**src/rtl/edge_pack_pkg.sv**
```systemverilog
// Shared definitions for the edge result packer: FSM encoding, trailer tag and
// result-word field layout.
package edge_pack_pkg;

  typedef logic [1:0] state_t;

  localparam state_t S_IDLE    = 2'd0;
  localparam state_t S_FETCH   = 2'd1;
  localparam state_t S_EMIT    = 2'd2;
  localparam state_t S_TRAILER = 2'd3;

  localparam logic [7:0] TRAILER_TAG_DEFAULT = 8'hED;

  localparam int PIX_MSB   = 15;
  localparam int PIX_LSB   = 8;
  localparam int LAST_BIT  = 0;
  localparam int PIX_CNT_W = 20;

  // Bits [31:16] and [7:1] of a result word are reserved and must be zero.
  localparam logic [31:0] RSV_MASK = 32'hFFFF_00FE;

  function automatic logic word_malformed(input logic [31:0] w);
    return (w & RSV_MASK) != 32'h0000_0000;
  endfunction

endpackage

```
**src/rtl/edge_pack_lanes.sv**
```systemverilog
// Four-lane byte accumulator: lane k of the output word holds the k-th pixel
// written since the last clear.
module edge_pack_lanes (
  input  logic        clk,
  input  logic        rst,
  input  logic        wr_en,
  input  logic        clr,
  input  logic [1:0]  lane,
  input  logic [7:0]  pixel,
  output logic [31:0] word,
  output logic        complete
);

  // Byte-lane storage; unwritten lanes stay zero as end-of-frame padding.
  always_ff @(posedge clk) begin
    if (rst || clr) begin
      word <= 32'h0000_0000;
    end else if (wr_en) begin
      word[{lane, 3'b000} +: 8] <= pixel;
    end else begin
      word <= word;
    end
  end

  assign complete = wr_en && (lane == 2'd3);

endmodule

```
**src/rtl/edge_result_packer.sv**
```systemverilog
// Drains thresholded-pixel result words, packs four pixels per host word and
// closes each frame with a tagged trailer carrying the pixel count.
module edge_result_packer
  import edge_pack_pkg::*;
#(
  parameter int         FRAME_WIDTH = 640,
  parameter logic [7:0] TRAILER_TAG = TRAILER_TAG_DEFAULT
) (
  input  logic        bus_clk,
  input  logic        rst,
  input  logic        in_fifo_result_empty,
  input  logic [31:0] in_fifo_result_dout,
  output logic        ou_fifo_result_rden,
  input  logic        in_fifo_pack_full,
  output logic        ou_fifo_pack_wren,
  output logic [31:0] ou_fifo_pack_din,
  output logic        ou_frame_done,
  output logic        ou_format_error
);

  if (FRAME_WIDTH > (1 << PIX_CNT_W)) begin : g_bad_width
    $error("FRAME_WIDTH exceeds the pixel counter range");
  end

  state_t                 state;
  state_t                 state_nxt;
  logic [1:0]             lane_cnt;
  logic [PIX_CNT_W-1:0]   pix_cnt;
  logic                   last_pend;
  logic                   format_error;
  logic [7:0]             pixel;
  logic                   last;
  logic                   fetch;
  logic                   lane_full;
  logic                   emit_acc;
  logic                   trl_acc;
  logic [31:0]            pack_word;

  assign pixel    = in_fifo_result_dout[PIX_MSB:PIX_LSB];
  assign last     = in_fifo_result_dout[LAST_BIT];
  assign fetch    = (state == S_FETCH);
  assign emit_acc = (state == S_EMIT) && !in_fifo_pack_full;
  assign trl_acc  = (state == S_TRAILER) && !in_fifo_pack_full;

  edge_pack_lanes u_lanes (
    .clk      (bus_clk),
    .rst      (rst),
    .wr_en    (fetch),
    .clr      (emit_acc),
    .lane     (lane_cnt),
    .pixel    (pixel),
    .word     (pack_word),
    .complete (lane_full)
  );

  // Next state and FIFO strobes; strobes are squelched while reset is held.
  always_comb begin
    state_nxt           = state;
    ou_fifo_result_rden = 1'b0;
    ou_fifo_pack_wren   = 1'b0;
    ou_fifo_pack_din    = 32'h0000_0000;
    ou_frame_done       = 1'b0;
    case (state)
      S_IDLE: begin
        ou_fifo_result_rden = !in_fifo_result_empty;
        state_nxt           = in_fifo_result_empty ? S_IDLE : S_FETCH;
      end
      S_FETCH: begin
        if (lane_full || last) begin
          state_nxt = S_EMIT;
        end else begin
          ou_fifo_result_rden = !in_fifo_result_empty;
          state_nxt           = in_fifo_result_empty ? S_IDLE : S_FETCH;
        end
      end
      S_EMIT: begin
        ou_fifo_pack_din  = pack_word;
        ou_fifo_pack_wren = !in_fifo_pack_full;
        if (!in_fifo_pack_full) begin
          state_nxt = last_pend ? S_TRAILER : S_IDLE;
        end else begin
          state_nxt = S_EMIT;
        end
      end
      S_TRAILER: begin
        ou_fifo_pack_din  = {TRAILER_TAG, 4'h0, pix_cnt};
        ou_fifo_pack_wren = !in_fifo_pack_full;
        ou_frame_done     = !in_fifo_pack_full;
        state_nxt         = in_fifo_pack_full ? S_TRAILER : S_IDLE;
      end
      default: begin
        state_nxt = S_IDLE;
      end
    endcase
    if (rst) begin
      ou_fifo_result_rden = 1'b0;
      ou_fifo_pack_wren   = 1'b0;
      ou_fifo_pack_din    = 32'h0000_0000;
      ou_frame_done       = 1'b0;
    end else begin
      ou_frame_done = ou_frame_done;
    end
  end

  // FSM state, lane/pixel counters and the sticky malformed-word flag.
  always_ff @(posedge bus_clk) begin
    if (rst) begin
      state        <= S_IDLE;
      lane_cnt     <= 2'd0;
      pix_cnt      <= 20'h0_0000;
      last_pend    <= 1'b0;
      format_error <= 1'b0;
    end else begin
      state <= state_nxt;
      if (fetch) begin
        lane_cnt  <= lane_cnt + 2'd1;
        last_pend <= last;
        if (pix_cnt != 20'hF_FFFF) begin
          pix_cnt <= pix_cnt + 20'd1;
        end
        if (word_malformed(in_fifo_result_dout)) begin
          format_error <= 1'b1;
        end
      end else if (emit_acc) begin
        lane_cnt <= 2'd0;
      end else if (trl_acc) begin
        pix_cnt   <= 20'h0_0000;
        last_pend <= 1'b0;
      end
    end
  end

  assign ou_format_error = format_error;

endmodule

```
**config.mk**
```make
export PLATFORM = ihp-sg13g2
export DESIGN_NAME = edge_result_packer
export DESIGN_NICKNAME = d
export VERILOG_FILES = /design/src/rtl/edge_pack_pkg.sv /design/src/rtl/edge_pack_lanes.sv /design/src/rtl/edge_result_packer.sv
export SDC_FILE = /design/constraint.sdc
export NUM_CORES = 1
export LEC_CHECK = 0
export CAP_MARGIN = 30
export CORE_MARGIN = 20
export CORE_UTILIZATION = 40
export DETAILED_ROUTE_END_ITERATION = 6
export DONT_BUFFER_PORTS = 1
export PLACE_DENSITY = 0.59
export SLEW_MARGIN = 20
export SYNTH_ARGS = -nofsm -noshare
export SYNTH_HDL_FRONTEND = slang
export SYNTH_HIERARCHICAL = 1
export SYNTH_SLANG_ARGS = --single-unit
```
**constraint.sdc**
```tcl
create_clock -name bus_clk -period 4.11 [get_ports bus_clk]
set_input_delay 0.822 -clock bus_clk [delete_from_list [all_inputs] [get_ports bus_clk]]
set_output_delay 0.822 -clock bus_clk [all_outputs]
set_load 0.005 [all_outputs]
```
Word-level counts from Yosys, hierarchy flattened

Cells that the tools add are included.

Logic and storage cells: 58
Flip-flop bits (word level): 58
ROM bits: 0
Bits in latches: 0
Input port bits: 36
Memory bits (writable): 0
Memories kept: 0
Output and inout bits: 36

Equal/unequal tests: 7
Multiplexer cells: 25
Divide/modulo/power cells: 0
Reductions and logical operators: 15
Bitwise gates (word level): 0
$lt $le $gt $ge: 0
$add $sub $neg: 3
Multipliers: 0
Shifts and indexed selects: 2

Operator list:

| cell                     | count |
|---|---|
| $mux W20                 | 4 |
| $pmux W32 S2             | 1 |
| $bwmux W32               | 1 |
| $mux W32                 | 1 |
| $reduce_bool A32 Y1      | 1 |
| $shift A8 B7 Y32 const A | 1 |
| $shiftx A8 B7 Y32        | 1 |
| $add A20 B1 Y20 const B  | 1 |
| $ne A20 B20 Y1 const B   | 1 |
| $mux W2                  | 6 |
| $mux W1                  | 10 |
| $pmux W2 S4              | 1 |
| $neg A5 Y7               | 1 |
| $eq A2 B2 Y1 const B     | 3 |
| $reduce_and A2 Y1        | 2 |
| $reduce_bool A2 Y1       | 2 |
| $logic_and A1 B1 Y1      | 3 |
| $reduce_and A3 Y1        | 1 |
| $add A2 B1 Y2 const B    | 1 |
| $eq A2 B1 Y1 const B     | 1 |
| $logic_not A1 Y1         | 2 |
| $logic_not A2 Y1         | 1 |
| $logic_or A1 B1 Y1       | 2 |
| $ne A2 B1 Y1 const B     | 1 |
| 3 further kinds          | 3 |

Logic depth before layout (Yosys ltp)

Gate-level depths: netlist of the first run.

Word-level depth: 6
Gate-level depth with buffers: 12
Mapped depth without buffers: 7

Cells and area by module

Netlist of the first run, hierarchy kept.

Modules (own cells, without submodules):

| module             | instances | cells each | area an instance (µm²) |
|---|---|---|---|
| edge_result_packer | 1         | 280        | 3516.2 |
| edge_pack_lanes    | 1         | 132        | 2654.5 |

Worst setup path before layout of the first run

Ideal clock, no wire load.

Path kind: in2out
Start point: in rst
End point: out ou_fifo_pack_din[16]
Buffers on the path: 3
Stages: 5
Data arrival time: 1.425 ns
Path slack: 1.863 ns
Cell sequence: buf_1 > nand2b_1 > buf_1 > buf_1 > a21oi_1

Longest elaborated chain between the ends: 1

Ends and longest elaborated chain:

| what        | RTL line                 | RTL |
|---|---|---|
| from (decl) | edge_result_packer.sv:10 | `input logic rst,` |
| $mux W32    | edge_result_packer.sv:95 | `if (rst) begin` |
| to (decl)   | edge_result_packer.sv:16 | `output logic [31:0] ou_fifo_pack_din,` |

Every way passes these cells.

Worst setup path after layout of the first run

Start point: reg state[1]
End point: out ou_fifo_result_rden

Longest elaborated chain between the ends: 6

Ends and longest elaborated chain:

| what                   | RTL line                  | RTL |
|---|---|---|
| from (decl)            | edge_result_packer.sv:25  | `state_t state;` |
| from (signal assigned) | edge_result_packer.sv:114 | `state <= state_nxt;` |
| $eq A2 B1 Y1           | edge_result_packer.sv:41  | `assign fetch = (state == S_FETCH);` |
| $logic_and A1 B1 Y1    | edge_pack_lanes.sv:25     | `assign complete = wr_en && (lane == 2'd3);` |
| named net lane_full    | edge_result_packer.sv:34  | `logic lane_full;` |
| $logic_or A1 B1 Y1     | edge_result_packer.sv:69  | `if (lane_full \|\| last) begin` |
| $mux W1                | edge_result_packer.sv:69  |  |
| $pmux W1 S2            | edge_result_packer.sv:63  | `case (state)` |
| $mux W1                | edge_result_packer.sv:95  |  |
| to (decl)              | edge_result_packer.sv:13  | `output logic ou_fifo_result_rden,` |

The timed path passes the listed nets, and every way through them passes these cells.

==> flow_results.org, run 1 <==
** Run status
- The run finished, with violations left.
- Failing checks :: max-fanout violations

** Clock tree
- The clock reaches the later pin of the worst-skew pair after 330 ps.
- Cts bufs inserted :: 17
- After clock tree synthesis, the setup repair step added 0 buffers.
- In this run, post-CTS repair resized a total of 0 instances.
- TritonCTS built the clock tree.
- The root buffer cell chosen for the clock tree is buf_4.
- Number of H-tree levels :: 4
- Buffer depth of the longest clock path :: 2
- CTS clock-pin slew for the worst setup and hold paths :: ~30 ps
- CTS Sinks :: 58
- Hold Buf Count CTS :: 0

** Synth
- Post-synthesis cell area :: 6170 um2
- Per-instance average area after synthesis :: 15.0 um2
- Of the post-synthesis cell area, the dominant cell type holds 0.460.
- Synthesized netlist cell count :: 412
- By area the synthesized netlist is led by dfrbpq_1 46%, nand2_1 7.3%, a21oi_1 7.1%, o21ai_1 5.7%, nand3_1 5.3%.
- The share of the Yosys chip area taken by registers is 0.460.
- Yosys cell types :: 31
- Of all cell types, the one taking the most synthesized area is dfrbpq_1.
- The synthesized design contains 58 register bits.
- During synthesis, Yosys emitted a total of 4 warnings.

** Placement
- In this run the cell area measured after placement is 6430 um2.
- Port-buffer cells :: 0
- Final weighted congestion in routability-driven placement :: 0.501
- OpenSTA, run right after detailed placement, puts the worst setup slack at 1780 ps.
- HPWL after detailed placement :: 10,300 um

** Global route
- The first global-routing pass estimated 20,000 um of wire.
- Entering global routing, the biggest net connects 29 pins.
- Overall global routing resource usage :: 0.0664
- The number of global-route vias before repair came to 2,950.
- Sum of overflow across all layers after global routing :: 0
- The number of antenna violations at the first check in global routing is 0.

** Final layout
- Number of diodes added for antenna fixing :: 0
- The filler cells instantiated in the layout total 942.
- Fin nets :: 524
- The finished cells cover 6860 um2.
- Area growth, synth to finish :: 11.1%
- Share of layout cells above drive strength 1 :: 0.0427

** Floorplan
- The floorplan has 32 rows.
- For this floorplan the total number of well-tap instances is 0.
- From bottom edge to top edge, the die measures 164 um.
- The total area inside the core boundary comes to 15,000 um2.
- X dimension of the die :: between 150 and 200 um
- Starting Density :: 0.412
- The die covers 27,000 um2.
- Top-level port count :: 72

** Min path
- Number of cells on the worst hold path :: 2
- Hold-critical path endpoint :: u_lanes/word[15]$_SDFFE_PP0P_
- The tightest min-delay check is of the register to register type.
- In this run the most critical hold path is launched from u_lanes/word[15]$_SDFFE_PP0P_.

** STA
- Crit path time final :: roughly 2500 ps
- RSZ-0062 raised after global routing :: false
- At the pin with the least slew margin, the transition time is 339 ps.
- Of the available clock period, the critical path in the final layout requires 0.600.
- The number of max-fanout violations in the final report is 1.
- Worst slew slack as a fraction of its limit :: 0.865
- In the post-route analysis, the smallest setup slack over all paths is 1640 ps.
- Peak Freq :: a little over 400 MHz
- Worst-case clock skew :: ~3.6 ps
- The max-slew violation count is 0.
- After routing, the total negative slack on setup checks comes to 0 ps.
- Number of failing hold endpoints at the final stage :: 0
- Setup violations remaining at the end of the flow were counted as 0.

** Drt
- Before antenna repair, the detailed router went through 4 iterations.
- The detail route stage leaves a number of antenna-violating nets equal to 0.
- WL per Instance :: 26.1 um
- For this run, design rule violations remaining after detail routing come to 0.
- For this block, the via count after detailed routing is between 2,000 and 3,000.
- After detailed routing, the number of vias per cell comes to 5.99.
- Routed WL :: 12,900 um
- Iteration-0 DRC Markers :: 154

** Pwr
- The analysis attributes to net switching a power of ~210 uW.
- Combinational fraction of design power :: 0.044
- Overall power consumption after layout is estimated at 1310 uW.
- The share of total power dissipated in sequential elements is 0.599.
- Of the total power, the share spent switching nets is 0.163.
- Max VDD drop :: between 2000 and 2500 uV
- For this design the ratio of total power to cell area is 190 nW/um2.
- Summed over all cells, the static leakage comes to 0.524 uW.
- Internal power comes to ~1100 uW.
- Of the total power, the clock network draws 0.357.

** Worst setup path
- Counting cells, the worst reg-to-reg path comes to 8.
- Among the stages of the critical path, the cell type that occurs most often is inv_1.
- Buffers & Inverters on Critical Path :: 2
- The largest individual stage delay along the critical path comes from the cell nand3_1.
- CP Depth :: 6
- Setup slack on the worst reg-to-reg path comes out at 2350 ps.
- Crit path capture type :: output port
- Worst reg2reg startpoint :: state[0]$_SDFF_PP0_
- In this design, the largest share of critical-path delay is due to simple AND/OR/NAND/NOR gates.
- The largest single stage delay on the critical path is 280 ps.
- Along the worst path, the maximum fanout reaches 8.
- Traced cell by cell, the critical path runs through nand2b_1, inv_1, nand3_1, inv_1, o21ai_1, and2_1.
- Required time worst endpoint :: around 3300 ps
- For the worst setup path, the data arrival time is between 1500 and 2000 ps.
- The worst setup path is of the register to output port kind.
- In this run the critical register-to-register path is captured at pix_cnt[1]$_SDFFE_PP0P_.
- Startpoint class of the critical path :: register

** Job
- The tool flagged a number of max-cap violations equal to 0.
-- area by class of cell --
type	count	area [um2]	share of cell area
multi-input combinational	305	2850	0.416
timing repair buffer	31	225	0.0328
tie	58	421	0.0614
sequential	58	2840	0.414
inverter	17	92.5	0.0135
clock buffer	17	392	0.0571
clock inverter	6	32.7	0.00476
-- cells in the final DEF (no fill, tap or decap) --
master    count
inv_1        23
dfrbpq_1     58
or3_2         1
and2_1       26
mux2_1       12
nor3_2        1
a22oi_1       2
and3_1        5
nand2b_1      9
nor4_1        5
nor4_2        1
buf_1        31
and4_1        1
nand2_1      62
or2_1         1
nor2_1       18
a21o_1        1
o21ai_1      39
a221oi_1      4
nor2_2        1
a21oi_1      48
buf_8        16
nand3_1      36
xnor2_1       1
nor3_1       16
nand4_1       8
nor2b_1       3
buf_4         1
nand3b_1      4
tiehi        58
-- cells in the mapped netlist (all sizes together) --
master	number
nand4	8
nand3b	4
or2	1
nand2	62
buf	30
inv	17
or3	1
nor3	17
and3	5
nand3	36
and4	1
a21oi	48
tiehi	2
dfrbpq	58
and2	26
o21ai	39
xnor2	1
a21o	1
a22oi	2
mux2	12
a221oi	4
nor4	6
nor2	19
nor2b	3
nand2b	9
-- power by group through the flow --
| stage | combinational, uW | clock, uW | sequential [uW] |
|---|---|---|---|
| after CTS | 57.5 | 477 | 782 |
| after global placement | 56.5 | 0 | 789 |
| after floorplan | 53.2 | 0 | 787 |
| after detailed placement | 57.3 | 0 | 789 |
| after global routing | 65.9 | 498 | 782 |
| final | 57.8 | 466 | 782 |
-- worst max path at each step --
stage,startpoint,endpoint,slack [ps]
2_1_floorplan,rst,ou_fifo_pack_din[16],1860
3_3_place_gp,rst,ou_fifo_pack_din[21],1790
3_5_place_dp,rst,ou_fifo_pack_din[21],1780
4_1_cts,state[1]$_SDFF_PP0_,ou_fifo_result_rden,1610
5_1_grt,state[1]$_SDFF_PP0_,ou_fifo_result_rden,1450
6_report,state[1]$_SDFF_PP0_,ou_fifo_result_rden,1640
-- flip-flops by register name (all words and copies together) (netlist names) --
register	count
last_pend	1
lane_cnt	2
ou_format_error	1
state	2
pix_cnt	20
u_lanes/word	32
-- through the flow --
stage	instances	hold slack, ps	utilization
2_1_floorplan	468	266	-
5_1_grt	492	306	0.458
6_report	492	286	0.458
3_3_place_gp	469	280	0.430
4_1_cts	492	291	0.458
3_5_place_dp	469	282	0.430
-- per-layer routing --
| metal | global-route usage | up-vias | wire length [um] |
|---|---|---|---|
| Metal1 | - | 1562 | - |
| Metal2 | 0.170 | 1329 | 7030 |
| Metal3 | 0.103 | 54 | 5620 |
| Metal4 | 0 | 2 | 190 |
| Metal5 | 0 | - | 13 |
-- tightest hold or removal path: stages (launching register included) --
cell,delay [ps]
dfrbpq_1,180
nand3_1,40
o21ai_1,40
-- logic make-up (layout without fill, tap and decap cells) --
family	after synthesis	count (layout)	share of synthesized area
AOI/OAI and AO/OA	94	94	0.143
muxes	12	12	0.0353
and+or+nand+nor	198	198	0.282
xor gates and xnor gates	1	1	0.00235
buffers and inverters	47	71	0.0747
other	2	58	0.00235
DFF	58	58	0.460
Note: power is estimated with default switching activity, not from simulation.
==> run 2, diff against run 1 <==
PLACE_DENSITY = 0.61   (was 0.59)
clock period = 2 ns   (was 4.11 ns; I/O delays follow)
==> run 2 against run 1 <==
The flow still finishes with violations (max-fanout violations); critical endpoint unchanged; largest power group unchanged; sequential power increased by 110%; sequential cell count unchanged; global-route usage increased by 0.17 points.
==> flow_results.org, run 2 (synthesis results as in run 1) <==
** Run status
- Status :: finished with violations
- The final reports fail on max-fanout violations.

** Floorplan
- X dimension of the die :: 164 um (unchanged)
- Chip height :: 164 um (unchanged)
- Number of tap cells added at floorplan :: 0 (unchanged)
- Top-level port count :: 72 (unchanged)
- Die area :: 27,000 um2 (unchanged)
- The initial core utilization was 0.412 (unchanged).
- The number of standard-cell rows in the floorplan is 32 (unchanged).
- The area of the placeable core is 15,000 um2 (unchanged).

** Placement
- The count of input and output buffers came to 0 (unchanged).
- Number of placed instances, taps included :: 470 (+0.21%)
- The routability congestion estimate from global placement is 0.500 (-0.22%).
- The half-perimeter wire length of the detailed placement result came to 10,200 um (-0.86%).
- Placed cell area :: 6440 um2 (+0.14%)

** Clock tree
- The number of post-CTS setup repair buffers is 0 (unchanged).
- The total of hold buffers inserted after clock tree synthesis is 0 (unchanged).
- Clock network latency to the later pin of the worst-skew pair :: 330 ps (about the same)
- Resize count post-CTS :: 0 (unchanged)
- CTS clock-pin slew for the worst setup and hold paths :: 30 ps (about the same)
- TritonCTS clock tree :: done
- The clock tree buffer depth came to 2 (unchanged).
- CTS Sinks :: 58 (unchanged)
- The number of clock buffers inserted by TritonCTS came to 17 (unchanged).
- The number of levels in the clock H-tree came to 4 (unchanged).
- Root buffer cell :: buf_4

** Drt
- The average wire length per cell after detail routing is 26.1 um (about the same).
- Routed WL :: 12,900 um (+0.19%)
- The per-cell via count in the routed design is 6.10 (+1.9%).
- The number of nets still failing antenna checks after routing is 0 (unchanged).
- The DRC violation total after the first TritonRoute iteration was 197 (+28%).
- The number of optimization iterations in the first detailed-route pass came to 4 (unchanged).
- The via count of the routed design is 3,008 (+2.1%).
- Drc violations :: 0 (unchanged)

** Worst setup path
- The data arrival at the endpoint of the critical path was 1410 ps (-230 ps).
- The critical path goes through nand2b_1, inv_1, nand3_1, inv_1, o21ai_1, and2_1.
- Crit Path Max Fanout :: 8 (unchanged)
- Reg2reg path depth :: 5 (-3)
- The buffering stage count on the worst path with inverters included came to 2 (unchanged).
- Crit path capture type :: output port
- By startpoint and endpoint, the worst setup path is classified as register to output port.
- In this run the worst setup path begins at state[1]$_SDFF_PP0_.
- Setup slack on the worst flop-to-flop path :: 370 ps (-1980 ps)
- In this design, the critical path's most frequently occurring cell is inv_1.
- Among all stages on the critical path, the largest delay is contributed by dfrbpq_1.
- Worst reg2reg startpoint :: pix_cnt[0]$_SDFFE_PP0P_
- CP Depth :: 6 (unchanged)
- The critical path ends at ou_fifo_result_rden.
- The worst endpoint required time is 1600 ps (-1690 ps).
- Slowest Stage Delay on Critical Path :: 240 ps (-40 ps)
- Startpoint class of the critical path :: register
- Critical R2R Capture :: pix_cnt[10]$_SDFFE_PP0P_
- Top cell family by delay on the critical path :: simple AND/OR/NAND/NOR gates

** STA
- RSZ-0062 raised after global routing :: false
- Crit path time final :: 1810 ps
- In the finished design, the share of the clock period the worst path needs comes to 0.907.
- Final setup TNS :: 0 ps (unchanged)
- The setup violation total in the final timing report came to 0 (unchanged).
- The count of final hold-check violations came to 0 (unchanged).
- Number of max-fanout violations in the final report :: 1 (unchanged)
- The final clock skew came to 2.84 ps (-0.711 ps).
- The tightest slew margin relative to the limit came to 0.851 (-0.0143).
- Transition at the pin with the smallest max-transition slack :: 374 ps (+35.7 ps)
- Max-slew violation count :: 0 (unchanged)
- Peak Freq :: 551 MHz

** Global route
- First-pass GRT wire length :: 20,200 um (+0.98%)
- Pin count of the biggest net entering global routing :: 29 (unchanged)
- Overall global routing resource usage :: 0.0680 (+0.00168)
- Initial antenna violation count :: 0 (unchanged)
- Vias in the first global route :: 2,967 (+0.58%)
- Sum of overflow across all layers after global routing :: 0 (unchanged)

** Min path
- The worst hold path belongs to the class input port to register.

** Final layout
- Reg area :: 2840 um2 (unchanged)
- The number of non-filler instances in the completed layout was 493 (+0.20%).
- End-of-flow core utilization :: 0.458 (+0.000605)
- Fin nets :: 525 (+0.19%)
- The cell area after layout came to 6870 um2 (+0.13%).
- Biggest registers after layout :: u_lanes/word (32), pix_cnt (20)
- In the layout the commonest cells are 62 x nand2_1, 58 x dfrbpq_1, 58 x tiehi.
- u_lanes/word holds more flip-flops than any other register.
- The share of post-route cells with drive strength above 1 was 0.0446 (+0.00194).
- Flip-flop count of the largest register, all copies and words added :: 32 (unchanged)
- Area occupied by multi-input gates :: 2850 um2 (unchanged)
- The area growth from synthesis to layout is 11.3%.
- Leaving out fill and tap cells, the most frequent cell in the layout is nand2_1.
- The filler cell count is 913 (-3.1%).
- Number of diodes added for antenna fixing :: 0 (unchanged)

** Job
- The max-capacitance violation count came to 0 (unchanged).

** Pwr
- The total power after layout came to 2680 uW (+110%).
- Max VDD drop :: 3140 uV (+27%)
- Leak :: 0.531 uW (+1.4%)
- Areal power density over the cells :: 390 nW/um2 (+100%)
run 2: cell count changes in the layout (fill, tap and decap cells not counted), sizes merged:
cell | before | now
buf | 48 | 49
run 2: power breakdown:
part	switching [uW]	internal, uW
Sequential	10.9	1600
Combinational	80.4	38.4
Clock	343	610
Total	434	2240
run 2: layout make-up:
cell class / count / area share
clock buffer: 17 / 0.0571
tie: 58 / 0.0613
multi-input combinational: 305 / 0.416
sequential: 58 / 0.414
clock inverter: 6 / 0.00476
inverter: 17 / 0.0135
timing repair buffer: 32 / 0.0341
run 2: per-stage QoR:
step	hold WS (ps)	worst slack (ps)
detailed placement	281	413
floorplan	266	296
finish	121	185
CTS	120	168
global route	98.2	39.3
global placement	277	413
run 2: worst min-delay path by stage:
stage	endpoint	start	slack (ps)	depth (start not counted)
after global routing	pix_cnt[13]$_SDFFE_PP0P_	rst	100	1
after floorplan	u_lanes/word[20]$_SDFFE_PP0P_	u_lanes/word[20]$_SDFFE_PP0P_	270	2
after global placement	u_lanes/word[21]$_SDFFE_PP0P_	u_lanes/word[21]$_SDFFE_PP0P_	280	2
final	pix_cnt[13]$_SDFFE_PP0P_	rst	120	1
after CTS	pix_cnt[15]$_SDFFE_PP0P_	rst	120	1
after detailed placement	u_lanes/word[9]$_SDFFE_PP0P_	u_lanes/word[9]$_SDFFE_PP0P_	280	2
run 2: metal layers:
| metal | part of all wire | routed length (um) | up-vias | global-route usage |
|---|---|---|---|---|
| Metal3 | 0.41 | 5300 | 57 | 0.102 |
| Metal1 | - | - | 1568 | - |
| Metal2 | 0.57 | 7340 | 1383 | 0.179 |
| Metal5 | 0 | 0 | - | 0 |
| Metal4 | 0.018 | 234 | 0 | 0 |
==> run 3, diff against run 2 <==
BUFFER_PORTS_ARGS = -buffer_cell sg13g2_buf_2   (was unset)
DONT_BUFFER_PORTS = unset   (was 1)
PLACE_DENSITY = 0.64   (was 0.61)
clock period = 1.9 ns   (was 2 ns; I/O delays follow)
==> run 3 against run 2 <==
The run still ends with max-fanout violations unresolved; cell area grew 10%; first-iteration DRC count grew 19%; sequential power grew 5%; global-route usage grew 0.17 points; core utilization grew 4.8 points; die area is the same; via count grew 7.7%; hold slack gained 140 ps; power grew 7.4%; highest routed layer unchanged.
==> flow_results.org, run 3 (synthesis results as in run 1) <==
** Run status
- The flow ran to the end, but the final reports show violations.
- Failing checks :: max-fanout violations

** Global route
- The Metal2 track demand over resource in global routing is 0.180 (+0.000513).
- The global routing usage on Metal3 is 0.108 (+0.00565).
- Initial antenna violation count :: 0 (unchanged)
- The total routing resource utilization after global routing is 0.0698 (+0.00172).
- The Metal4 track utilization from global routing was 0 (unchanged).
- Vias in the first global route :: 3,239 (+9.2%)
- Pin count of the biggest net entering global routing :: 17 (-41%)
- Sum of overflow across all layers after global routing :: 0 (unchanged)
- Peak-usage layer in the global routing report :: Metal2
- First-pass GRT wire length :: 21,100 um (+4.7%)

** Floorplan
- X dimension of the die :: 164 um (unchanged)
- Top-level port count :: 72 (unchanged)
- The die extent in y was 164 um (unchanged).
- Die area :: 27,000 um2 (unchanged)
- The initial core utilization is 0.412 (unchanged).
- The number of standard-cell rows in the floorplan is 32 (unchanged).
- Number of tap cells added at floorplan :: 0 (unchanged)
- The area of the placeable core was 15,000 um2 (unchanged).

** Pwr
- Total power :: 2880 uW (+7.4%)
- Areal power density over the cells :: 380 nW/um2 (-2.7%)
- Max VDD drop :: 5550 uV (+76%)
- Leak :: 0.491 uW (-7.6%)

** STA
- Fin worst setup slack :: 167 ps (-18.1 ps)
- Worst-case clock skew :: 5.24 ps (+2.40 ps)
- Crit path time final :: 1730 ps
- In the finished design, the share of the clock period the worst path needs comes to 0.912.
- The max-slew violation count was 0 (unchanged).
- The tightest slew margin relative to the limit is 0.857 (+0.00647).
- The setup violation total in the final timing report came to 0 (unchanged).
- Transition at the pin with the smallest max-transition slack :: 358 ps (-16.2 ps)
- Number of max-fanout violations in the final report :: 1 (unchanged)
- Peak Freq :: approximately 580 MHz
- Number of failing hold endpoints at the final stage :: 0 (unchanged)
- RSZ-0062 raised after global routing :: false
- Final setup TNS :: 0 ps (unchanged)

** Worst setup path
- Worst Path Class, Setup :: register to output port
- In this design, the critical path's most frequently occurring cell is buf_1.
- Startpoint class of the critical path :: register
- Crit Path Max Fanout :: 8 (unchanged)
- CP Cell Sequence :: nand2b_1, buf_1, buf_1, a21oi_1, buf_2
- Slowest Stage Delay on Critical Path :: 260 ps (+20 ps)
- The worst setup path is captured at an output port.
- Launch point of the critical path :: state[1]$_SDFF_PP0_
- The data arrival at the endpoint of the critical path came to 1350 ps (-60 ps).
- Worst reg2reg startpoint :: pix_cnt[0]$_SDFFE_PP0P_
- Required time worst endpoint :: 1520 ps (-80 ps)
- Slowest cell on the critical path :: dfrbpq_1

** Final layout
- Area growth, synth to finish :: 22.9%
- Most common cell after layout, fill and taps aside :: buf_2
- The final layout net count came to 604 (+15%).
- Number of diodes added for antenna fixing :: 0 (unchanged)
- Final non-filler cell area :: 7580 um2 (+10%)
- More flip-flops sit in one register than any other, and that register is u_lanes/word.
- End-of-flow core utilization :: 0.506 (+0.0477)
- The share of post-route cells with drive strength above 1 came to 0.171 (+0.127).
- The filler cell count is 901 (-1.3%).
- In the final layout, the registers with the most flip-flops are u_lanes/word (32), pix_cnt (20).
- Commonest non-fill, non-tap cells in the layout :: 75 x buf_2, 62 x nand2_1, 58 x dfrbpq_1, 58 x tiehi, 48 x a21oi_1
- The number of flip-flops in the largest register was 32 (unchanged).

** Drt
- The number of nets still failing antenna checks after routing came to 0 (unchanged).
- Iteration count of the initial detailed-routing pass :: 4 (unchanged)
- The DRC violation total after the first TritonRoute iteration came to 235 (+19%).
- Vias after detailed routing :: 3,241 (+7.7%)
- The DRC violation count after routing is 0 (unchanged).
- The average wire length per cell after detail routing is 23.4 um (-10%).
- The final wirelength came to 13,400 um (+4.1%).
- The per-cell via count in the routed design came to 5.67 (-7.1%).

** Clock tree
- The sink count of the clock tree came to 58 (unchanged).
- The clock slew seen by the registers of the worst setup and hold paths came to 30 ps (about the same).
- Root buffer cell :: buf_4
- The number of levels in the clock H-tree was 4 (unchanged).
- Cts bufs inserted :: 17 (unchanged)
- TritonCTS built the clock tree.
- The clock latency at the later pin of the worst-skew pair was 330 ps (about the same).
- The clock tree buffer depth was 2 (unchanged).

** Placement
- Final weighted congestion in routability-driven placement :: 0.496 (-0.92%)
- Setup WS pre-CTS :: 275 ps (-138 ps)
- Port-buffer cells :: 71 (+71)
- The instance area after placement was 7140 um2 (+11%).
- HPWL after detailed placement :: 10,700 um (+4.5%)

** Job
- The max-capacitance violation count is 0 (unchanged).

** Min path
- Class of the tightest hold or removal check :: input port to register
- The worst hold path begins at in_fifo_result_dout[0].
run 3: changes by cell type in the layout (fill, tap and decap cells not counted):
| cell | previous run | this run |
|---|---|---|
| buf_2 | 1 | 75 |
| buf_1 | 31 | 36 |
| inv_1 | 23 | 22 |
| inv_2 | 0 | 1 |
| nand2b_1 | 9 | 8 |
| nand2b_2 | 0 | 1 |
run 3: layout make-up:
cell class	instances	area, um2	share of cell area
multi-input cells	305	2860	0.377
flip-flops and latches	58	2840	0.375
repair buffers	111	942	0.124
tie cells	58	421	0.0555
clock buffers	17	392	0.0517
inverters	17	94.3	0.0124
clock inverters	6	32.7	0.00431
run 3: worst max-delay path, delay by kind of cell (launching register included):
family / cells / cell delay [ps]
buffers and inverters: 3 / 450
AND/OR/NAND/NOR: 1 / 210
flip-flops: 1 / 260
AO/OA/AOI/OAI: 1 / 100
run 3: worst paths after layout:
| kind | endpoint | slack, ps | depth (start not counted) |
|---|---|---|---|
| worst max-delay path | ou_fifo_pack_din[9] | 170 | 5 |
| worst min-delay path | last_pend$_SDFFE_PP0P_ | 260 | 3 |
| worst max register to register | pix_cnt[12]$_SDFFE_PP0P_ | 330 | 6 |
| worst min register to register | u_lanes/word[18]$_SDFFE_PP0P_ | 290 | 2 |
run 3: per-layer routing:
layer,wire length (um),share of wire,up-vias
Metal1,-,-,1717
Metal2,7240,0.54,1447
Metal3,5880,0.44,77
Metal4,292,0.022,0
Metal5,0,0,-
run 3: through the flow:
stage	hold WS [ps]	std cells
floorplan	266	468
global placement	276	548
detailed placement	281	548
CTS	251	572
global route	236	572
finish	262	572
run 3: report_power, final:
part           switching (uW)  total [uW]  internal [uW]
clock                     379        1020            643
combinational             101         165           63.6
sequential               11.5        1690           1680
run 3: timing repair:
action / CTS / global route
hold buffers: 0 / 0
endpoints found under the setup margin: 1 / 2
gates resized for setup: 0 / 3
setup buffers: 1 / 0
pin swaps: 1 / 0
